--- config.mk ---
export PLATFORM = ihp-sg13g2
export DESIGN_NAME = uart_tx_arbiter
export DESIGN_NICKNAME = d
export VERILOG_FILES = /design/src/rtl/uart_tx_arbiter.sv
export SDC_FILE = /design/constraint.sdc
export NUM_CORES = 1
export LEC_CHECK = 0
export ABC_AREA = 1
export BUFFER_PORTS_ARGS = -buffer_cell sg13g2_buf_4
export CAP_MARGIN = 5
export CORE_MARGIN = 20
export CORE_UTILIZATION = 55
export CTS_CLUSTER_SIZE = 5
export DETAILED_ROUTE_END_ITERATION = 6
export PLACE_DENSITY = 0.81
export SLEW_MARGIN = 20
export SYNTH_ARGS = -nofsm -noshare
export SYNTH_HDL_FRONTEND = slang
export SYNTH_SLANG_ARGS = --single-unit
--- constraint.sdc ---
create_clock -name clk -period 1.9 [get_ports clk]
set_input_delay 0.095 -clock clk [delete_from_list [all_inputs] [get_ports clk]]
set_output_delay 0.095 -clock clk [all_outputs]
set_load 0.02 [all_outputs]
--- src/rtl/uart_tx_arbiter.sv ---
`default_nettype none
// ============================================================================
// Module     : uart_tx_arbiter
// Description: Shares a single UartTx between NREQ byte producers. The block
//              arbitrates round-robin, lets a requester hold the grant for a
//              bounded burst, issues the one-cycle Start pulse, and watches
//              for a UartTx that never leaves the complete state.
// Revision   : 1.0 - initial release
// ============================================================================
module uart_tx_arbiter #(
    parameter int NREQ      = 4,
    parameter int BURST_MAX = 16,
    parameter int BUSY_TO   = 8
) (
    input  logic                    clk,
    input  logic                    rst_n,
    input  logic [NREQ-1:0]         req_valid,
    input  logic [8*NREQ-1:0]       req_data,
    input  logic [NREQ-1:0]         req_lock,
    output logic [NREQ-1:0]         req_ready,
    output logic [7:0]              tx_DataByte,
    output logic                    tx_Start,
    input  logic                    tx_fComplete,
    output logic [$clog2(NREQ)-1:0] grant_id,
    output logic                    busy,
    output logic                    err_stall,
    input  logic                    err_clr
);

    localparam int IDW = $clog2(NREQ);

    // Highest legal requester index; the pointer wraps to zero after it.
    localparam logic [IDW-1:0] c_last_id    = IDW'(NREQ - 1);
    // A locked grant may be extended while fewer than BURST_MAX-1 extra
    // bytes have been sent, giving at most BURST_MAX frames per grant.
    localparam logic [7:0]     c_burst_last = 8'(BURST_MAX - 1);
    // The stall fires on the cycle the incremented count reaches BUSY_TO-1,
    // i.e. when the current count equals BUSY_TO-2.
    localparam logic [7:0]     c_to_stall   = 8'(BUSY_TO - 2);

    typedef enum logic [1:0] {
        ST_IDLE      = 2'd0,
        ST_ISSUE     = 2'd1,
        ST_WAIT_BUSY = 2'd2,
        ST_WAIT_DONE = 2'd3
    } state_t;

    state_t          r_state;
    state_t          w_state_nxt;
    logic [IDW-1:0]  r_rr_ptr;
    logic [IDW-1:0]  w_rr_ptr_nxt;
    logic [7:0]      r_burst_cnt;
    logic [7:0]      w_burst_cnt_nxt;
    logic [7:0]      r_to_cnt;
    logic [7:0]      w_to_cnt_nxt;
    logic [7:0]      r_tx_data;
    logic [7:0]      w_tx_data_nxt;
    logic [IDW-1:0]  r_grant_id;
    logic [IDW-1:0]  w_grant_id_nxt;
    logic            r_tx_start;
    logic            w_tx_start_nxt;
    logic [NREQ-1:0] r_req_ready;
    logic [NREQ-1:0] w_req_ready_nxt;
    logic            r_busy;
    logic            r_err_stall;
    logic            w_stall_set;

    logic [7:0]      w_req_bytes [NREQ];
    logic            w_found;
    logic [IDW-1:0]  w_win;
    logic [IDW-1:0]  w_grant_inc;

    // Split the flat data bus into one byte per requester.
    genvar gi;
    generate
        for (gi = 0; gi < NREQ; gi++) begin : g_unpack
            assign w_req_bytes[gi] = req_data[8*gi +: 8];
        end
    endgenerate

    // Rotation successor of the current grant, wrapping at NREQ-1.
    assign w_grant_inc = (r_grant_id == c_last_id) ? '0 : r_grant_id + IDW'(1);

    // Round-robin search: first valid requester at or after the pointer.
    always_comb begin
        int v_idx;
        w_found = 1'b0;
        w_win   = '0;
        v_idx   = 0;
        for (int k = 0; k < NREQ; k++) begin
            v_idx = int'(r_rr_ptr) + k;
            if (v_idx >= NREQ) begin
                v_idx = v_idx - NREQ;
            end
            if (!w_found && req_valid[v_idx[IDW-1:0]]) begin
                w_found = 1'b1;
                w_win   = v_idx[IDW-1:0];
            end
        end
    end

    // Next-state and next-output logic of the issue sequencer.
    always_comb begin
        w_state_nxt     = r_state;
        w_rr_ptr_nxt    = r_rr_ptr;
        w_burst_cnt_nxt = r_burst_cnt;
        w_to_cnt_nxt    = r_to_cnt;
        w_tx_data_nxt   = r_tx_data;
        w_grant_id_nxt  = r_grant_id;
        w_tx_start_nxt  = 1'b0;
        w_req_ready_nxt = '0;
        w_stall_set     = 1'b0;

        case (r_state)
            ST_IDLE: begin
                // Never start while UartTx is still busy; this also protects
                // a frame that was in flight across a reset.
                if (tx_fComplete && w_found) begin
                    w_tx_data_nxt          = w_req_bytes[w_win];
                    w_grant_id_nxt         = w_win;
                    w_burst_cnt_nxt        = '0;
                    w_tx_start_nxt         = 1'b1;
                    w_req_ready_nxt[w_win] = 1'b1;
                    w_state_nxt            = ST_ISSUE;
                end
            end

            ST_ISSUE: begin
                w_to_cnt_nxt = '0;
                w_state_nxt  = ST_WAIT_BUSY;
            end

            ST_WAIT_BUSY: begin
                if (!tx_fComplete) begin
                    w_state_nxt = ST_WAIT_DONE;
                end else if (r_to_cnt == c_to_stall) begin
                    // UartTx never acknowledged the Start; drop the byte and
                    // move on so one dead transmitter cannot hang producers.
                    w_stall_set  = 1'b1;
                    w_rr_ptr_nxt = w_grant_inc;
                    w_state_nxt  = ST_IDLE;
                end else begin
                    w_to_cnt_nxt = r_to_cnt + 8'd1;
                end
            end

            ST_WAIT_DONE: begin
                if (tx_fComplete) begin
                    if (req_lock[r_grant_id] && req_valid[r_grant_id] &&
                        (r_burst_cnt < c_burst_last)) begin
                        w_burst_cnt_nxt             = r_burst_cnt + 8'd1;
                        w_tx_data_nxt               = w_req_bytes[r_grant_id];
                        w_tx_start_nxt              = 1'b1;
                        w_req_ready_nxt[r_grant_id] = 1'b1;
                        w_state_nxt                 = ST_ISSUE;
                    end else begin
                        w_rr_ptr_nxt = w_grant_inc;
                        w_state_nxt  = ST_IDLE;
                    end
                end
            end

            default: begin
                w_state_nxt = ST_IDLE;
            end
        endcase
    end

    // State, counters and registered outputs.
    always_ff @(posedge clk or negedge rst_n) begin
        if (!rst_n) begin
            r_state     <= ST_IDLE;
            r_rr_ptr    <= '0;
            r_burst_cnt <= '0;
            r_to_cnt    <= '0;
            r_tx_data   <= '0;
            r_grant_id  <= '0;
            r_tx_start  <= 1'b0;
            r_req_ready <= '0;
            r_busy      <= 1'b0;
        end else begin
            r_state     <= w_state_nxt;
            r_rr_ptr    <= w_rr_ptr_nxt;
            r_burst_cnt <= w_burst_cnt_nxt;
            r_to_cnt    <= w_to_cnt_nxt;
            r_tx_data   <= w_tx_data_nxt;
            r_grant_id  <= w_grant_id_nxt;
            r_tx_start  <= w_tx_start_nxt;
            r_req_ready <= w_req_ready_nxt;
            r_busy      <= (w_state_nxt != ST_IDLE);
        end
    end

    // Sticky stall flag; a new stall wins over a simultaneous clear.
    always_ff @(posedge clk or negedge rst_n) begin
        if (!rst_n) begin
            r_err_stall <= 1'b0;
        end else if (w_stall_set) begin
            r_err_stall <= 1'b1;
        end else if (err_clr) begin
            r_err_stall <= 1'b0;
        end
    end

    assign req_ready   = r_req_ready;
    assign tx_DataByte = r_tx_data;
    assign tx_Start    = r_tx_start;
    assign grant_id    = r_grant_id;
    assign busy        = r_busy;
    assign err_stall   = r_err_stall;

endmodule
`default_nettype wire
== Yosys cells after proc, flatten, opt, wreduce, memory -nomap -nowiden ==
Cells that the tools add are included.

* Add/subtract/negate cells: 10
* Magnitude comparators: 15
* Equality and inequality tests: 12
* Mux-type cells: 70
* Bitwise operators: 2
* Reduce and logical (&&, ||, !) cells: 21

{| class="wikitable"
|+ Operators with widths
! kind !! count
|-
| two-way mux 8 bit || 12
|-
| case mux 8 bit (2 select lines) || 3
|-
| two-way mux 2 bit || 17
|-
| binary-select mux 8 bit (select 2 bit) || 2
|-
| two-way mux 1 bit || 21
|-
| less-than comparator 2 x 3 -> 1 bit, second input constant || 6
|-
| adder 8 x 1 -> 8 bit, second input constant || 2
|-
| >= comparator 3 bit, second input constant || 5
|-
| inequality test 2 bit, second input constant || 7
|-
| binary-select mux 1 bit (select 2 bit) || 6
|-
| two-way mux 4 bit || 3
|-
| nonzero test 2 bit || 5
|-
| == test 8 x 3 -> 1 bit, second input constant || 1
|-
| logical AND 1 bit || 8
|-
| less-than comparator 8 x 4 -> 1 bit, second input constant || 1
|-
| case mux 2 bit (4 select lines) || 1
|-
| case mux 4 bit (2 select lines) || 1
|-
| subtractor 2 x 1 -> 2 bit, second input constant || 4
|-
| adder 2 x 2 -> 3 bit, second input constant || 2
|-
| == test 2 bit, second input constant || 3
|-
| NOT 2 -> 3 bit || 2
|-
| AND reduction 5 bit || 1
|-
| demux 1 bit (select 2 bit) || 2
|-
| >= comparator 2 x 1 -> 1 bit, second input constant || 2
|-
| 11 further kinds || 13
|}

* Flip-flop bits (word level): 37
* Input port bits: 44
* Output and inout bits: 17
* Logic and storage cells: 140

== Longest topological paths before layout ==
Gate-level depths: netlist of the first run.

* Depth in word-level cells: 20
* Mapped depth: 15
* Mapped depth without buffers: 15

== Worst setup path before layout of the first run ==
OpenSTA, ideal clock, no wires.

* Kind: register to register
* From: register r_rr_ptr[0]
* To: register r_tx_data[1], in the netlist tx_DataByte[1]
* Library setup time: 117 ps
* Data arrival time: 1203 ps
* Required time: 1783 ps
* Setup slack: 580 ps
* Cell stages (with the launch flop): 14
* Buffers on the path: 2
* Clock period less this slack: 1320 ps
* Cells stage by stage: dfrbpq_1 buf_16 xnor2_1 nor2_2 o21ai_1 nand2_1 nor2b_2 buf_8 nand3_1 nand2_1 nor2b_1 nand2_1 nand2_1 nand2_1

* Cells in the longest elaborated chain, start to end: 20
* Elaborated cells on any way between the ends: 46
* Classes of those cells: 7 x add/sub; 4 x order compare; 1 x eq/ne; 25 x mux; 1 x bitwise; 8 x reduce/logical

{| class="wikitable"
|+ RTL lines
! what !! RTL line !! source
|-
| start, declared || 50 || <nowiki>logic [IDW-1:0] r_rr_ptr;</nowiki>
|-
| start signal, assigned || 183 || <nowiki>r_rr_ptr <= w_rr_ptr_nxt;</nowiki>
|-
| branches (longest 20 deep; another with adder 2 x 1 -> 3 bit) || - ||
|-
| end signal, assigned || 186 || <nowiki>r_tx_data <= w_tx_data_nxt;</nowiki>
|-
| end, declared || 56 || <nowiki>logic [7:0] r_tx_data;</nowiki>
|}

Parallel ways; which one is timed is not known. The select of a mux whose other input is x is not followed.
A chain may end at the register's enable or synchronous reset.

== Final worst setup path of the first run ==
* From: register r_rr_ptr[0]
* To: register r_tx_data[0], in the netlist tx_DataByte[0]

The elaborated chain is that of the path after synthesis.

==> metrics.log, run 1 <==
[metrics] run status: finished, final reports clean
[metrics] synthesis warning total: 1
[metrics] worst-path maximum fanout: 8
[metrics] Final setup violation count: 0
[metrics] total DRC errors in the routed layout: 0
[metrics] number of sinks driven by the clock tree: 37
[metrics] number of nets in the finished design: 465
[metrics] quantity of I/O buffers inserted on ports: 60
[metrics] Mapped Area: 4390 um^2
[metrics] number of global-route vias before repair: about 2.5k
[metrics] remaining global-route overflow: 0
[metrics] total of flip-flops plus latches after synthesis: 37
[metrics] Yosys cell types: 28
[metrics] final-layout fill cell count: 350
[metrics] share of cells above drive strength 1: between 20% and 30%
[metrics] power density over cell area: 699 nW/um^2
[metrics] post-CTS sizing: 0
[metrics] maximum number of pins on one net before global-route repair: 9
[metrics] die height: 129 um
[metrics] wire length of the first global-routing pass: 15600 um
[metrics] count of final hold-check violations: 0
[metrics] highest clock rate: 584 MHz
[metrics] buffer levels on the longest clock path: 2
[metrics] critical-path cell with the highest stage delay: sg13g2_dfrbpq_1
[metrics] Worst IR Drop VDD: between 10 and 15 mV
[metrics] final HPWL from detailed placement: 7960 um
[metrics] worst min-delay path category: primary input to async pin
[metrics] total wire length: between 9000 and 10000 um
[metrics] violation count after the first detailed-route iteration: 111
[metrics] commonest cells after routing, fill and taps aside: 109 x sg13g2_nand2_1, 69 x sg13g2_buf_4, 37 x sg13g2_dfrbpq_1
[metrics] number of antenna-violating nets in the routed design: 0
[metrics] final period demand of the worst path: roughly 1.7 ns
[metrics] part of the Yosys area used for sequential elements: 41.3%
[metrics] CP Capture Type: flop
[metrics] slew of the pin with the lowest slew margin: between 0.2 and 0.3 ns
[metrics] number of max-fanout violations in the final report: 0
[metrics] Tot GR Track Use: 8.47%
[metrics] routability congestion estimate from global placement: 0.584
[metrics] critical path's largest stage delay: 0.26 ns
[metrics] effective utilization at floorplan: approximately 59%
[metrics] mean instance size in the synthesized netlist: about 13 um^2
[metrics] buffer type at the clock tree root: sg13g2_buf_4
[metrics] worst setup path class: flop to flop
[metrics] net count of the mapped netlist: 382
[metrics] area used by sequential logic in the layout: approximately 1800 um^2
[metrics] Chip Width: 129 um
[metrics] Vias/cell: about 6
[metrics] ant diodes: 0
[metrics] Final Max Slew Viols: 0
[metrics] area taken by multi-input logic gates: 2290 um^2
[metrics] Area growth, synth to finish: 23.7%
[metrics] count of inserted tapcells: 0
[metrics] Synth Instances: 338
[metrics] Die Area: 16700 um^2
[metrics] Core Footprint: 7380 um^2
[metrics] critical path data required time: 2.01 ns
[metrics] CTS tree: done
[metrics] worst setup slack before clock tree synthesis: roughly 0.23 ns
[metrics] Top cell by count, worst path: sg13g2_nand2_1
[metrics] cell leakage power: ~160 nW
[metrics] vias after detailed routing: ~2.5k
[metrics] H-tree depth: 3
[metrics] cells along the critical path: buf_1, nand2_1, nand2_1, nor2_1, o21ai_1, nand2_1, nor2b_2, buf_1, nand3_1, nand2_1, nor2b_1, nand2_1, nand2_1, nand2_1
[metrics] length of the first detailed-routing pass in iterations: 4
[metrics] buffer count from post-CTS setup fixing: 0
[metrics] Post-Route Skew: 0.00865 ns
[metrics] clock-pin slew of the registers on the worst-case setup and hold paths: approximately 0.040 ns
[metrics] Rel. slew slack: roughly nine tenths
[metrics] clock insertion delay at the later pin of the skew report: 0.23 ns
[metrics] Final period util: between 90 and 100%
[metrics] RSZ-0062 raised after global routing: no
[metrics] detail-routed net length per standard cell: around 23 um
[metrics] number of antenna violations at the first check in global routing: 0
[metrics] boundary pin count: 61
[metrics] PnR worst setup slack: 0.186 ns
[metrics] nature of the critical path startpoint: flop
[metrics] accumulated negative setup slack: 0 ns
[metrics] num rows: 22
[metrics] number of buffers added by the clock tree synthesis step: 9
[metrics] worst endpoint data arrival time: 1.82 ns
[metrics] number of max-cap violations: 0
[metrics] quantity of hold-fixing buffers added after cts: 0
[metrics] leading cell type in the layout, fill and taps excluded: sg13g2_nand2_1
-- synth_stat cells --
master | instances | share of area (%)
sg13g2_nand2_1 | 109 | 18
sg13g2_dfrbpq_1 | 37 | 41
sg13g2_a21oi_1 | 31 | 6.4
sg13g2_nand3_1 | 27 | 5.6
sg13g2_inv_1 | 26 | 3.2
sg13g2_nor2b_1 | 17 | 3.5
sg13g2_nor2_1 | 16 | 2.6
sg13g2_o21ai_1 | 12 | 2.5
sg13g2_a22oi_1 | 11 | 2.7
sg13g2_nor2_2 | 8 | 2.0
sg13g2_a221oi_1 | 6 | 2.0
sg13g2_nand2_2 | 6 | 1.5
sg13g2_nand2b_1 | 4 | 0.83
sg13g2_nor3_1 | 4 | 0.83
sg13g2_buf_1 | 3 | 0.50
sg13g2_buf_2 | 3 | 0.62
sg13g2_a21o_1 | 2 | 0.58
sg13g2_inv_2 | 2 | 0.33
sg13g2_nand4_1 | 2 | 0.50
sg13g2_nor2b_2 | 2 | 0.58
sg13g2_nor4_1 | 2 | 0.50
sg13g2_xnor2_1 | 2 | 0.66
sg13g2_a21oi_2 | 1 | 0.33
sg13g2_and2_1 | 1 | 0.21
sg13g2_buf_16 | 1 | 1.0
sg13g2_buf_4 | 1 | 0.33
sg13g2_buf_8 | 1 | 0.54
sg13g2_xor2_1 | 1 | 0.33
-- worst max-delay path: cells and delay by family, from the launching register on --
| kind | cells | cell delay [ns] |
|---|---|---|
| DFF | 1 | 0.26 |
| and+or+nand+nor | 11 | 0.83 |
| buffers and inverters | 2 | 0.39 |
| AOI/OAI and AO/OA | 1 | 0.13 |
-- worst paths after layout --
kind / slack [ns] / endpoint / depth (start not counted) / start
min in group clk: 0.09 / err_stall$_DFFE_PN0P_ / 3 / err_clr
max reg2reg: 0.19 / tx_DataByte[0]$_DFFE_PN0P_ / 14 / r_rr_ptr[0]$_DFFE_PN0P_
max in group asynchronous: 1.32 / r_to_cnt[1]$_DFFE_PN0P_ / 3 / rst_n
min: 0.06 / tx_DataByte[0]$_DFFE_PN0P_ / 1 / rst_n
min reg2reg: 0.28 / r_burst_cnt[4]$_DFFE_PN0P_ / 1 / r_burst_cnt[4]$_DFFE_PN0P_
max: 0.19 / tx_DataByte[0]$_DFFE_PN0P_ / 14 / r_rr_ptr[0]$_DFFE_PN0P_
-- final cells by class --
| cell class | instances | area share (%) |
|---|---|---|
| inverter | 28 | 2.87 |
| sequential | 37 | 33.4 |
| multi-input combinational | 264 | 42.2 |
| timing repair buffer | 81 | 18.9 |
| clock buffer | 9 | 2.41 |
| clock inverter | 3 | 0.301 |
-- per-layer routing --
layer | vias to the layer above | GRT usage, % | wire length (um)
Metal5 | - | 0 | 0
Metal4 | 0 | 0.513 | 613
Metal3 | 96 | 14.1 | 4620
Metal2 | 1093 | 20.0 | 4610
Metal1 | 1310 | - | -
-- sequential cells by signal, summed over array words and instances (netlist names) --
name,flops
r_to_cnt,8
r_state,2
tx_Start,1
tx_DataByte,8
req_ready,4
busy,1
grant_id,2
r_rr_ptr,2
err_stall,1
r_burst_cnt,8
-- where the power goes --
group	internal [mW]	total (mW)	switching, mW
logic	0.720	1.93	1.21
clock network	0.178	0.358	0.180
registers	1.39	1.51	0.114
total	2.29	3.80	1.50
-- per-stage QoR --
stage	cell area, um^2	power, mW	hold WS [ns]	std cells	utilization (%)
after floorplan	4390	2.90	0.192	338	-
after global placement	5280	3.37	0.268	410	71.5
after detailed placement	5280	3.42	0.274	410	71.5
after CTS	5430	3.78	0.0535	422	73.5
after global routing	5430	4.06	0.0427	422	73.5
final	5430	3.80	0.0581	422	73.5
-- kinds of logic (layout without fill, tap and decap cells) --
kind of cell	after synthesis	in the layout	synth area share (%)
AO/OA/AOI/OAI	63	63	14.5
XOR/XNOR	3	3	0.992
buffers and inverters	37	121	6.57
flip-flops	37	37	41.3
AND/OR/NAND/NOR	198	198	36.7
Power figures use the tool's default switching activity.
==> run 2, diff against run 1 <==
--- a/config.mk
+++ b/config.mk
@@ -13,6 +13,7 @@
 export CTS_CLUSTER_SIZE = 5
 export DETAILED_ROUTE_END_ITERATION = 6
 export PLACE_DENSITY = 0.81
+export REMOVE_ABC_BUFFERS = 1
 export SLEW_MARGIN = 20
 export SYNTH_ARGS = -nofsm -noshare
 export SYNTH_HDL_FRONTEND = slang
==> constraint.sdc (replaced) <==
create_clock -name clk -period 1.6 [get_ports clk]
set_input_delay 0.08 -clock clk [delete_from_list [all_inputs] [get_ports clk]]
set_output_delay 0.08 -clock clk [all_outputs]
set_load 0.02 [all_outputs]
==> run 2 against run 1 <==
Net effect:
- wire length grew 1.9%
- global-route usage grew 0.062 points
- non-clock buffer count grew 15
- sequential share of layout area shrank 1.0 points
- hold slack lost 0.0077 ns
- power grew 27%
- clock power grew 18%
- largest power group unchanged
==> metrics.log, run 2 (synthesized netlist as in run 1, its figures left out) <==
[metrics] effective utilization at floorplan: 59.5% (unchanged)
[metrics] commonest cells after routing, fill and taps aside: 106 x sg13g2_nand2_1, 73 x sg13g2_buf_4, 34 x sg13g2_dfrbpq_1
[metrics] count of inserted tapcells: 0 (unchanged)
[metrics] placed instance area: 5290 um^2 (+0.21%)
[metrics] GR Metal3 Demand/Resource: 13.9% (-0.18 points)
[metrics] area used by sequential logic in the layout: 1820 um^2 (+0.30%)
[metrics] area taken by multi-input logic gates: 2310 um^2 (+0.79%)
[metrics] Final Max Slew Viols: 0 (unchanged)
[metrics] Tot GR Track Use: 8.54% (+0.062 points)
[metrics] vias after detailed routing: 2578 (+3.2%)
[metrics] quantity of I/O buffers inserted on ports: 60 (unchanged)
[metrics] routability congestion estimate from global placement: 0.577 (-1.1%)
[metrics] final HPWL from detailed placement: 7950 um (-0.12%)
[metrics] GR Metal2 Demand/Resource: 20.6% (+0.57 points)
[metrics] number of global-route vias before repair: 2615 (+4.1%)
[metrics] critical path data required time: 1.70 ns (-0.31 ns)
[metrics] Final period util: 93.3% (+3.1 points)
[metrics] Die Area: 16700 um^2 (unchanged)
[metrics] final period demand of the worst path: 1.49 ns (-0.221 ns)
[metrics] violation count after the first detailed-route iteration: 150 (+35%)
[metrics] nature of the critical path startpoint: flop
[metrics] worst setup path class: flop to flop
[metrics] CTS tree: done
[metrics] clock insertion delay at the later pin of the skew report: 0.22 ns (about the same)
[metrics] worst endpoint data arrival time: 1.60 ns (-0.22 ns)
[metrics] Chip Width: 129 um (unchanged)
[metrics] share of cells above drive strength 1: 24.3% (+3.2 points)
[metrics] number of nets in the finished design: 480 (+3.2%)
[metrics] total DRC errors in the routed layout: 0 (unchanged)
[metrics] number of buffers added by the clock tree synthesis step: 9 (unchanged)
[metrics] number of antenna-violating nets in the routed design: 0 (unchanged)
[metrics] fraction of Metal4 tracks used by global routing: 0.456% (-0.057 points)
[metrics] boundary pin count: 61 (unchanged)
[metrics] count of final hold-check violations: 0 (unchanged)
[metrics] detail-routed net length per standard cell: 23.0 um (-1.6%)
[metrics] remaining global-route overflow: 0 (unchanged)
[metrics] clock-pin slew of the registers on the worst-case setup and hold paths: 0.05 ns (about the same)
[metrics] Worst IR Drop VDD: 8.27 mV (-27%)
[metrics] highest clock rate: 670 MHz (+15%)
[metrics] number of max-fanout violations in the final report: 0 (unchanged)
[metrics] run status: finished, final reports clean
[metrics] CP Capture Type: flop
[metrics] worst setup slack before clock tree synthesis: -0.0406 ns (-0.275 ns)
[metrics] power density over cell area: 862 nW/um^2 (+23%)
[metrics] leading cell type in the layout, fill and taps excluded: sg13g2_nand2_1
[metrics] Area growth, synth to finish: 27.9%
[metrics] peak-usage layer in the global routing report: Metal2
[metrics] die height: 129 um (unchanged)
[metrics] num rows: 22 (unchanged)
[metrics] H-tree depth: 3 (unchanged)
[metrics] accumulated negative setup slack: 0 ns (unchanged)
[metrics] cell leakage power: 150 nW (-5.1%)
[metrics] number of max-cap violations: 0 (unchanged)
[metrics] PnR worst setup slack: 0.108 ns (-0.0785 ns)
[metrics] final-layout fill cell count: 336 (-4.0%)
[metrics] buffer levels on the longest clock path: 2 (unchanged)
[metrics] length of the first detailed-routing pass in iterations: 4 (unchanged)
[metrics] end-of-flow core utilization: 76.0% (+2.5 points)
[metrics] number of antenna violations at the first check in global routing: 0 (unchanged)
[metrics] total wire length: 10000 um (+1.9%)
[metrics] worst min-delay path category: primary input to async pin
[metrics] buffer type at the clock tree root: sg13g2_buf_4
[metrics] slew of the pin with the lowest slew margin: 0.248 ns (-0.0389 ns)
[metrics] Vias/cell: 5.90 (-0.38%)
[metrics] number of sinks driven by the clock tree: 37 (unchanged)
[metrics] Final setup violation count: 0 (unchanged)
[metrics] wire length of the first global-routing pass: 15900 um (+1.8%)
[metrics] maximum number of pins on one net before global-route repair: 9 (unchanged)
[metrics] ant diodes: 0 (unchanged)
[metrics] Core Footprint: 7380 um^2 (unchanged)
[metrics] Post-Route Skew: 0.00933 ns (+0.000687 ns)
[metrics] area of all placed cells without fillers: 5620 um^2 (+3.4%)
[metrics] worst-path maximum fanout: 8 (unchanged)
[metrics] Rel. slew slack: 90.1% (+1.6 points)
run 2: changes by cell type in the layout (fill, tap and decap cells not counted), sizes merged:
cell	before	now
buf	90	105
run 2: where the power goes:
part           total (mW)  switching [mW]  internal [mW]
sequential           1.81           0.143           1.66
combinational        2.61            1.53           1.08
clock               0.422           0.210          0.212
run 2: layout make-up:
cell class / instances / area share (%)
Clock inverter: 3 / 0.291
Timing Repair Buffer: 96 / 21.1
Inverter: 28 / 2.81
Sequential cell: 37 / 32.4
Clock buffer: 9 / 2.33
Multi-Input combinational cell: 264 / 41.1
run 2: critical path: stages (launching register included):
cell,delay (ns)
sg13g2_dfrbpq_2,0.22
sg13g2_buf_4,0.12
sg13g2_nand2_1,0.06
sg13g2_nand2_1,0.06
sg13g2_nor2_1,0.05
sg13g2_nor2_1,0.11
sg13g2_nand2_1,0.10
sg13g2_nor2_2,0.09
sg13g2_a21oi_2,0.07
sg13g2_buf_2,0.11
sg13g2_nor2_2,0.11
sg13g2_nand2_1,0.07
sg13g2_nor2b_1,0.08
sg13g2_nand2_1,0.04
sg13g2_nand2_1,0.05
sg13g2_nand2_1,0.03
run 2: path summary, 6_finish.rpt:
| check | start | end | slack [ns] | cells past startpoint |
|---|---|---|---|---|
| max | r_rr_ptr[0]$_DFFE_PN0P_ | tx_DataByte[1]$_DFFE_PN0P_ | 0.11 | 15 |
| min | rst_n | tx_DataByte[0]$_DFFE_PN0P_ | 0.05 | 1 |
| max reg2reg | r_rr_ptr[0]$_DFFE_PN0P_ | tx_DataByte[1]$_DFFE_PN0P_ | 0.11 | 15 |
| min reg2reg | r_burst_cnt[5]$_DFFE_PN0P_ | r_burst_cnt[5]$_DFFE_PN0P_ | 0.28 | 1 |
| max in group asynchronous | rst_n | req_ready[3]$_DFF_PN0_ | 1.04 | 3 |
| min in group clk | tx_fComplete | err_stall$_DFFE_PN0P_ | 0.08 | 3 |
run 2: through the flow:
step	hold slack, ns	cells	total power [mW]
CTS	0.0434	428	4.60
floorplan	0.177	329	3.27
finish	0.0505	437	4.84
global placement	0.266	411	4.02
global route	0.0344	437	5.19
detailed placement	0.268	411	4.10
run 2: per-layer routing:
layer	routed length [um]	vias to the layer above	part of all wire [%]
Metal5	10	-	0.10
Metal4	608	2	6.1
Metal3	4580	92	46
Metal2	4840	1139	48
Metal1	-	1345	-
run 2: timing repair:
action / 4_1_cts / 5_1_grt
pin swaps: 1 / 6
hold buffers: 0 / 0
gates resized for setup: 1 / 13
setup endpoints to repair: 4 / 11
setup buffers: 5 / 9
==> run 3, diff against run 2 <==
--- a/config.mk
+++ b/config.mk
@@ -8,11 +8,13 @@
 export ABC_AREA = 1
 export BUFFER_PORTS_ARGS = -buffer_cell sg13g2_buf_4
 export CAP_MARGIN = 5
+export CELL_PAD_IN_SITES_DETAIL_PLACEMENT = 0
+export CELL_PAD_IN_SITES_GLOBAL_PLACEMENT = 1
 export CORE_MARGIN = 20
-export CORE_UTILIZATION = 55
+export CORE_UTILIZATION = 42
 export CTS_CLUSTER_SIZE = 5
 export DETAILED_ROUTE_END_ITERATION = 6
-export PLACE_DENSITY = 0.81
+export PLACE_DENSITY_LB_ADDON = 0.1
 export REMOVE_ABC_BUFFERS = 1
 export SLEW_MARGIN = 20
 export SYNTH_ARGS = -nofsm -noshare
==> run 3 against run 2 <==
Net effect:
- first-iteration DRC count increased by 5.3%
- non-clock buffer count decreased by 1
- fmax decreased by 0.17%
- clock skew increased by 0.0042 ns
- flip-flop and latch count unchanged
- wire length increased by 0.45%
- core utilization decreased by 20 points
- clock-buffer cell count unchanged
- via count decreased by 5.0%
- final cell count decreased by 0.23%
- register-to-register slack about the same
- worst setup slack got worse by 0.0025 ns
- critical endpoint is now tx_DataByte[6]$_DFFE_PN0P_
==> metrics.log, run 3 (synthesized netlist as in run 1, its figures left out) <==
[metrics] Area growth, synth to finish: 27.1%
[metrics] CP Capture Type: flop
[metrics] critical path launch point: r_rr_ptr[0]$_DFFE_PN0P_
[metrics] final period demand of the worst path: 1.49 ns (+0.00248 ns)
[metrics] effective utilization at floorplan: 43.9% (-16 points)
[metrics] count of inserted tapcells: 0 (unchanged)
[metrics] Tot GR Track Use: 6.99% (-1.5 points)
[metrics] number of nets in the finished design: 479 (-0.21%)
[metrics] maximum number of pins on one net before global-route repair: 9 (unchanged)
[metrics] worst endpoint data arrival time: 1.61 ns (about the same)
[metrics] total wire length: 10100 um (+0.45%)
[metrics] Chip Width: 142 um (+10%)
[metrics] H-tree depth: 3 (unchanged)
[metrics] wire length of the first global-routing pass: 15700 um (-1.5%)
[metrics] cell leakage power: 306 nW (+100%)
[metrics] count of final hold-check violations: 0 (unchanged)
[metrics] FF-to-FF path depth: 14 (-1)
[metrics] Rel. slew slack: 90.5% (+0.36 points)
[metrics] ant diodes: 0 (unchanged)
[metrics] quantity of I/O buffers inserted on ports: 60 (unchanged)
[metrics] Vias/cell: 5.62 (-4.7%)
[metrics] PnR worst setup slack: 0.105 ns (-0.00248 ns)
[metrics] CTS tree: done
[metrics] die height: 142 um (+10%)
[metrics] worst setup path class: flop to flop
[metrics] RSZ-0062 raised after global routing: yes
[metrics] Final Max Slew Viols: 0 (unchanged)
[metrics] Worst IR Drop VDD: 17.2 mV (+110%)
[metrics] length of routed Metal4 wiring: 194 um (-68%)
[metrics] Final period util: 93.4% (+0.16 points)
[metrics] num rows: 26 (+18%)
[metrics] number of antenna-violating nets in the routed design: 0 (unchanged)
[metrics] worst setup slack before clock tree synthesis: -0.0167 ns (+0.0239 ns)
[metrics] number of buffers added by the clock tree synthesis step: 9 (unchanged)
[metrics] buffer type at the clock tree root: sg13g2_buf_4
[metrics] Detail Route Metal3 WL: 4900 um (+7.0%)
[metrics] remaining global-route overflow: 0 (unchanged)
[metrics] leading cell type in the layout, fill and taps excluded: sg13g2_nand2_1
[metrics] number of max-cap violations: 0 (unchanged)
[metrics] boundary pin count: 61 (unchanged)
[metrics] number of sinks driven by the clock tree: 37 (unchanged)
[metrics] commonest cells after routing, fill and taps aside: 109 x sg13g2_nand2_1, 72 x sg13g2_buf_4, 36 x sg13g2_dfrbpq_1
[metrics] nature of the critical path startpoint: flop
[metrics] total chip power: 4.75 mW (-1.8%)
[metrics] power density over cell area: 852 nW/um^2 (-1.1%)
[metrics] Core Footprint: 10000 um^2 (+35%)
[metrics] clock-pin slew of the registers on the worst-case setup and hold paths: 0.04 ns (about the same)
[metrics] worst min-delay path category: primary input to async pin
[metrics] wire length on Metal2: 4990 um (+3.1%)
[metrics] number of global-route vias before repair: 2516 (-3.8%)
[metrics] highest clock rate: 669 MHz (-0.17%)
[metrics] violation count after the first detailed-route iteration: 158 (+5.3%)
[metrics] run status: finished, final reports clean
[metrics] buffer levels on the longest clock path: 2 (unchanged)
[metrics] accumulated negative setup slack: 0 ns (unchanged)
[metrics] Post-Route Skew: 0.0136 ns (+0.00422 ns)
[metrics] detail-routed net length per standard cell: 23.1 um (+0.68%)
[metrics] share of cells above drive strength 1: 22.5% (-1.8 points)
[metrics] final HPWL from detailed placement: 8160 um (+2.6%)
[metrics] number of antenna violations at the first check in global routing: 0 (unchanged)
[metrics] slew of the pin with the lowest slew margin: 0.239 ns (-0.00897 ns)
[metrics] Final setup violation count: 0 (unchanged)
[metrics] critical path data required time: 1.71 ns (about the same)
[metrics] length of the first detailed-routing pass in iterations: 4 (unchanged)
[metrics] Crit Reg-Reg Startpoint: r_rr_ptr[0]$_DFFE_PN0P_
[metrics] Worst R2R Setup Slack: 0.11 ns (about the same)
[metrics] routability congestion estimate from global placement: 0.548 (-5.1%)
[metrics] number of max-fanout violations in the final report: 0 (unchanged)
[metrics] Die Area: 20200 um^2 (+21%)
[metrics] worst-path maximum fanout: 7 (-1)
[metrics] capture instance of the worst register-to-register path: tx_DataByte[6]$_DFFE_PN0P_
[metrics] vias after detailed routing: 2450 (-5.0%)
[metrics] quantity of hold-fixing buffers added after cts: 0 (unchanged)
[metrics] total DRC errors in the routed layout: 0 (unchanged)
[metrics] clock insertion delay at the later pin of the skew report: 0.23 ns (about the same)
-- run 3: where the power goes --
| group | internal [mW] | total [mW] | switching, mW |
|---|---|---|---|
| combinational | 1.05 | 2.53 | 1.48 |
| clock | 0.212 | 0.440 | 0.227 |
| sequential | 1.66 | 1.79 | 0.130 |
| total | 2.92 | 4.75 | 1.83 |
-- run 3: final cells by class --
type                       instances  area (um^2)
fill                             589         4420
multi-input combinational        264         2290
sequential                        37         1810
timing repair buffer              95         1170
inverter                          28          156
clock buffer                       9          131
clock inverter                     3         16.3
-- run 3: per-stage QoR --
stage / cells / hold WS, ns / util [%] / instance area (um^2)
global placement: 416 / 0.267 / 53.3 / 5330
floorplan: 329 / 0.177 / - / 4260
global route: 436 / 0.0281 / 55.8 / 5580
CTS: 433 / 0.0372 / 55.3 / 5530
detailed placement: 416 / 0.269 / 53.3 / 5330
finish: 436 / 0.0488 / 55.8 / 5580
-- run 3: how the worst max path moves through the flow --
stage / to
finish: tx_DataByte[6]$_DFFE_PN0P_
global route: tx_DataByte[6]$_DFFE_PN0P_
floorplan: r_burst_cnt[1]$_DFFE_PN0P_
detailed placement: tx_DataByte[7]$_DFFE_PN0P_
global placement: tx_DataByte[0]$_DFFE_PN0P_
CTS: tx_DataByte[6]$_DFFE_PN0P_
-- run 3: worst max-delay path, stage by stage (launching register included) --
cell             delay [ns]
sg13g2_dfrbpq_2        0.23
sg13g2_buf_4           0.12
sg13g2_nand2_1         0.08
sg13g2_nand2_2         0.07
sg13g2_nand2_1         0.07
sg13g2_o21ai_1         0.06
sg13g2_nand2_1         0.10
sg13g2_nor2b_2         0.15
sg13g2_buf_2           0.15
sg13g2_nand3_1         0.12
sg13g2_nand2_1         0.07
sg13g2_nor2b_1         0.04
sg13g2_nand2_1         0.04
sg13g2_nand2_1         0.05
sg13g2_nand2_1         0.03
-- run 3: repair_timing --
action	in CTS	in global routing
setup endpoints to repair	4	8
resized for setup	0	5
setup buffers	5	3
pin swaps	2	2
-- run 3: metal layers --
metal / part of all wire (%) / global-route usage, %
Metal2: 49 / 16.7
Metal3: 49 / 11.8
Metal4: 1.9 / 0
Metal5: 0 / 0
